<file path="src/rtl/load_store_unit.sv">
// load_store_unit: sequences core loads/stores onto a byte-addressed memory port.
// Define MISALIGN_SPLIT_EN to split misaligned accesses into byte beats.
module load_store_unit (
  input  logic        clock,
  input  logic        reset,
  input  logic        req_valid,
  output logic        req_ready,
  input  logic        req_write,
  input  logic [1:0]  req_size,
  input  logic        req_unsigned,
  input  logic [31:0] req_addr,
  input  logic [31:0] req_wdata,
  output logic        rsp_valid,
  output logic [31:0] rsp_rdata,
  output logic        rsp_error,
  output logic        mem_we,
  output logic [1:0]  mem_func_in,
  output logic [2:0]  mem_func_out,
  output logic [31:0] mem_address,
  output logic [31:0] mem_data_in,
  input  logic [31:0] mem_data_out
);

  localparam logic [1:0]  FN_SB = 2'd0;
  localparam logic [1:0]  FN_SH = 2'd1;
  localparam logic [1:0]  FN_SW = 2'd2;
  localparam logic [2:0]  FN_LW = 3'd2;
  localparam logic [2:0]  FN_LBU = 3'd4;
  localparam logic [32:0] LAST_ADDR = 33'd1023;

  typedef enum logic [1:0] {IDLE, BEAT, RESP} state_t;

  state_t      state;
  state_t      state_nx;

  logic        accept;
  logic [1:0]  bytes_m1;
  logic        mis;
  logic        mis_err;
  logic        split_in;
  logic        bmode_in;
  logic        err_in;
  logic [32:0] end_addr;

  logic        r_write;
  logic [1:0]  r_size;
  logic        r_uns;
  logic [31:0] r_addr;
  logic [31:0] r_wdata;
  logic        r_err;
  logic        r_bmode;
  logic [1:0]  r_last;
  logic [1:0]  beat;
  logic [31:0] asm_q;
  logic [7:0]  wbyte;
  logic        sx;

  assign req_ready = (state == IDLE);
  assign accept    = req_valid && req_ready;

  // Request byte count minus one, used for range check and beat count
  always_comb begin
    bytes_m1 = 2'd0;
    unique case (1'b1)
      req_size == 2'd1: bytes_m1 = 2'd1;
      req_size == 2'd2: bytes_m1 = 2'd3;
      default:          bytes_m1 = 2'd0;
    endcase
  end

  assign mis = (req_size == 2'd1 && req_addr[0])
            || (req_size == 2'd2 && req_addr[1:0] != 2'd0);

`ifdef MISALIGN_SPLIT_EN
  assign split_in = mis;
  assign mis_err  = 1'b0;
`else
  assign split_in = 1'b0;
  assign mis_err  = mis;
`endif

  assign end_addr = {1'b0, req_addr} + {31'd0, bytes_m1};
  assign err_in   = (req_size == 2'd3) || (end_addr > LAST_ADDR) || mis_err;
  assign bmode_in = (req_size == 2'd0)
                 || (req_size == 2'd1 && !req_write)
                 || split_in;

  // State register
  always_ff @(posedge clock or negedge reset) begin
    if (!reset) state <= IDLE;
    else        state <= state_nx;
  end

  // Next state: errors skip straight to the response cycle
  always_comb begin
    state_nx = state;
    unique case (state)
      IDLE:    if (accept) state_nx = err_in ? RESP : BEAT;
      BEAT:    if (beat == r_last) state_nx = RESP;
      RESP:    state_nx = IDLE;
      default: state_nx = IDLE;
    endcase
  end

  // Request latch, beat counter and load assembly register
  always_ff @(posedge clock or negedge reset) begin
    if (!reset) begin
      r_write <= 1'b0;
      r_size  <= 2'd0;
      r_uns   <= 1'b0;
      r_addr  <= '0;
      r_wdata <= '0;
      r_err   <= 1'b0;
      r_bmode <= 1'b0;
      r_last  <= 2'd0;
      beat    <= 2'd0;
      asm_q   <= '0;
    end else if (accept) begin
      r_write <= req_write;
      r_size  <= req_size;
      r_uns   <= req_unsigned;
      r_addr  <= req_addr;
      r_wdata <= req_wdata;
      r_err   <= err_in;
      r_bmode <= bmode_in;
      r_last  <= bmode_in ? bytes_m1 : 2'd0;
      beat    <= 2'd0;
      asm_q   <= '0;
    end else if (state == BEAT) begin
      if (!r_write) begin
        if (r_bmode) asm_q[{beat, 3'b000} +: 8] <= mem_data_out[7:0];
        else         asm_q <= mem_data_out;
      end
      beat <= beat + 2'd1;
    end
  end

  assign wbyte = r_wdata[{beat, 3'b000} +: 8];

  // Memory port: idle outside BEAT
  always_comb begin
    mem_we       = 1'b0;
    mem_func_in  = FN_SB;
    mem_func_out = FN_LBU;
    mem_address  = '0;
    mem_data_in  = '0;
    if (state == BEAT) begin
      mem_we = r_write;
      if (r_bmode) begin
        mem_address = r_addr + {30'd0, beat};
        if (r_write) mem_data_in = {24'd0, wbyte};
      end else begin
        mem_address = r_addr;
        if (r_write) begin
          mem_data_in = r_wdata;
          mem_func_in = (r_size == 2'd1) ? FN_SH : FN_SW;
        end else begin
          mem_func_out = FN_LW;
        end
      end
    end
  end

  assign rsp_valid = (state == RESP);
  assign rsp_error = (state == RESP) && r_err;
  assign sx        = !r_uns;

  // Response data: extend loads, zero for stores and errors
  always_comb begin
    rsp_rdata = '0;
    if (state == RESP && !r_err && !r_write) begin
      unique case (1'b1)
        r_size == 2'd0: rsp_rdata = {{24{sx && asm_q[7]}}, asm_q[7:0]};
        r_size == 2'd1: rsp_rdata = {{16{sx && asm_q[15]}}, asm_q[15:0]};
        default:        rsp_rdata = asm_q;
      endcase
    end
  end

endmodule

</file>
<file path="config.mk">
export PLATFORM = asap7
export DESIGN_NAME = load_store_unit
export DESIGN_NICKNAME = d
export VERILOG_FILES = /design/src/rtl/load_store_unit.sv
export SDC_FILE = /design/constraint.sdc
export NUM_CORES = 1
export LEC_CHECK = 0
export ABC_AREA = 1
export BUFFER_PORTS_ARGS = -buffer_cell BUFx2_ASAP7_75t_R
export CORE_MARGIN = 1
export CORE_UTILIZATION = 35
export CORNER = BC
export DETAILED_ROUTE_END_ITERATION = 6
export PLACE_DENSITY = 0.61
export SLEW_MARGIN = 20
export SYNTH_ARGS = -nofsm -noshare
export SYNTH_HDL_FRONTEND = slang
export SYNTH_SLANG_ARGS = --single-unit
</file>
<file path="constraint.sdc">
# times in ps, capacitances in fF
create_clock -name clock -period 965 [get_ports clock]
set_input_delay 144.75 -clock clock [delete_from_list [all_inputs] [get_ports clock]]
set_output_delay 144.75 -clock clock [all_outputs]
set_load 2 [all_outputs]
</file>
==> results.md <==
* Status: finished, final reports clean
* Vias per inst at 6.78
* Nets at 1352
* Post-synth top area cell: DFFASRHQNx1
* Crit share post-route at 59.1%
* Setup Crit Path Kind: reg -> out
* #FFs+latches synth at 107
* Warnings, synthesis at 1
* Most frequent cells in the layout: 207 x BUFx2, 151 x NOR2x1, 138 x INVx1
* Total routing usage reported by global routing at 8.90%
* Fin cells at 1387
* FP Rows at 67
* Antenna-violating nets left at 0
* Delay-heaviest family, CP: simple AND/OR/NAND/NOR gates
* Bufs on Longest Clock Path at 2
* Antenna Cells at 0
* Crit path time final at 570 ps
* Clock sinks at 107
* RR Endpoint: asm_q[11]$_DFFE_PN0P_
* Die area at 412 µm²
* FFs w/ async S/R, synth at 100%
* WP buf/inv at 4
* Layout Skew at 3.89 ps
* Worst path max stage delay at 77 ps
* Share of cells above drive strength 1 at 27.1%
* Max-slew headroom at 26.2%
* Setup slack, reg-to-reg at 580 ps
* Post-synthesis compound-gate area fraction at 21.0%
* Hold crit path type: reg -> reg
* Root Buffer: BUFx4
* Worst r2r src: state[1]$_DFFE_PN0P_
* Slowest-stage cell, CP: DFFASRHQNx1
* CP Max Fanout at 20
* DR WL/cell at 2.21 µm
* CTS tree: built
* DR vias at 9406
* Clk slew on worst S/H paths at 24 ps
* Area of the mapped netlist at 117 µm²
* Htree depth at 3
* GRT overflow at 0
* Adder-cell share of the synthesized area at 0.174%
* Setup bufs post-CTS at 0
* Main combinational cell family by area after synthesis: simple AND/OR/NAND/NOR gates
* Worst-Margin Slew at 236 ps
* CP required at 820 ps
* Cell Pwr Density at 2880 nW/µm²
* Commonest non-fill, non-tap cell in the layout: BUFx2
* Clock latency on the worst-skew pair at 51 ps
* Cell-by-cell trace of the critical path: INVx1 -> NAND2x1 -> FAx1 -> INVx1 -> NOR2x1 -> INVx1 -> OR5x1 -> NOR2x1 -> AND3x1 -> NAND2x1 -> AND2x2 -> OA21x2 -> BUFx2
* Post-synthesis xor/xnor area fraction at 3.46%
* CP arrival at 425 ps
* Port bufs at 206
* Seq/Total Area, Yosys at 34.6%
* First-pass GRT wire length at 4.59 mm
* Unrepaired setup endpoints after global routing: no
* Leakage at 0.0706 µW
* Post-CTS resize count at 0
* Chip Height at 20.3 µm
* Die X at 20.3 µm
* VDD IR max at 861 µV
* Core box area at 330 µm²
* Detailed Route Iter0 Violations at 271
* CP most frequent cell: INVx1
* Hold Path Sink: r_last[0]$_DFFE_PN0P_
* Pre-antenna DRT Iters at 4
* CP endpoint kind: output port
* Min-delay src: r_last[0]$_DFFE_PN0P_
* Simple-Gate Fraction of Synth Area at 32.1%
* Top cell type's share of synthesized area at 34.6%
* Dominant cells by area after synthesis: DFFASRHQNx1 35%, NOR2x1 11%, AO21x1 9.3%
* Final slew viol count at 0
* Top_reg_cell synth: DFFASRHQNx1
* Mean Syn Cell Area at 0.120 µm²
* Fmax at 1750 MHz
* Utilization after layout at 42.2%
* Endpoints failing setup at 0
* TNS Setup at 0 ps
* Number of buffers created by CTS at 9
* Placer Congestion at 0.597
* IO Pins at 208
* Reg2reg path depth at 8
* Hold depth at 1
* FILL cells at 1827
* Largest net degree at the start of global routing at 86
* Post-Synthesis Cells at 976
* Post-synth cell types at 37
* Drc violations at 0
* Critical Path Start: beat[0]$_DFFE_PN0P_
* Placed cell count at 1371
* Final HPWL from detailed placement at 2.43 mm
* Fin. Hold Viols at 0
* Vias in the first global route at 8547
* Routed Wire Length at 3.06 mm
* Syn-to-layout area delta at 18.7%
* Max Cap Viol at 0
* Starting density of the core at 35.5%
* Hold buffer count at CTS at 0
* Nature of the critical path startpoint: flop
-- routing by layer --
layer  vias up  wire length (µm)  track usage, %
M1        3636                 -               -
M2        5098              1250            21.4
M3         542              1380            16.7
M4         130               299            2.61
M5           0               140            3.00
M6           0                 0               0
M7           -                 0               0
-- sequential cells by signal, indices dropped and copies added, names as in the netlist, 2 cells and up --
signal / flops
r_addr: 32
r_size: 2
r_wdata: 32
beat: 2
asm_q: 32
state: 2
-- power by group --
group	internal [µW]	switching, µW
combinational	53.6	73.0
sequential	157	20.3
clock	38.5	59.1
-- cells by family (layout without fill, tap and decap cells) --
family,after synthesis,after routing
buffers and inverters,194,365
AO/OA/AOI/OAI,243,243
flip-flops,107,107
other,2,108
adder cells (fa/ha/maj),1,1
AND/OR/NAND/NOR,404,404
XOR/XNOR,25,25
-- through the flow --
step	total power [µW]	hold WS [ps]	worst slack [ps]	instance area, µm²
global route	416	46.4	371	139
detailed placement	307	44.6	455	137
floorplan	281	39.2	514	122
CTS	403	45.3	393	139
global placement	306	45.3	459	137
finish	401	46.0	395	139
-- area by class of cell --
cell class	instances	area, µm²	share of cell area [%]
clock buffers	12	1.40	1.01
inverters	140	6.18	4.44
flip-flops and latches	107	40.6	29.1
tie cells	108	4.72	3.39
multi-input cells	673	66.6	47.8
clock inverters	4	0.583	0.419
repair buffers	209	15.3	11.0
well taps	134	3.91	2.81
-- worst register-to-register path, delay by kind of cell, from the launching register on --
family	cells	stage delay, ps
AND/OR/NAND/NOR	2	81
AO/OA/AOI/OAI	3	87
buffers and inverters	3	141
flip-flops	1	62
-- Yosys cell counts, types with 3 or more instances --
master,instances
NOR2x1,151
INVx1,138
AO21x1,125
DFFASRHQNx1,107
AND3x1,95
NAND2x1,67
BUFx2,52
AND2x2,47
AOI21x1,31
OA21x2,31
AO32x1,24
AO22x1,16
XOR2x2,15
AND4x1,11
OAI21x1,10
NOR3x1,9
NAND3x1,7
XNOR2x2,7
AND5x1,6
OA211x2,4
NAND2x2,3
-- how the worst max path moves through the flow --
| stage | endpoint | slack [ps] | cells past startpoint |
|---|---|---|---|
| after floorplan | mem_address[19] | 514 | 14 |
| after global placement | mem_address[19] | 459 | 13 |
| after detailed placement | mem_address[19] | 455 | 13 |
| after CTS | mem_address[19] | 393 | 13 |
| after global routing | mem_address[19] | 371 | 13 |
| final | mem_address[19] | 395 | 13 |
(Power assumes the default switching activity.)
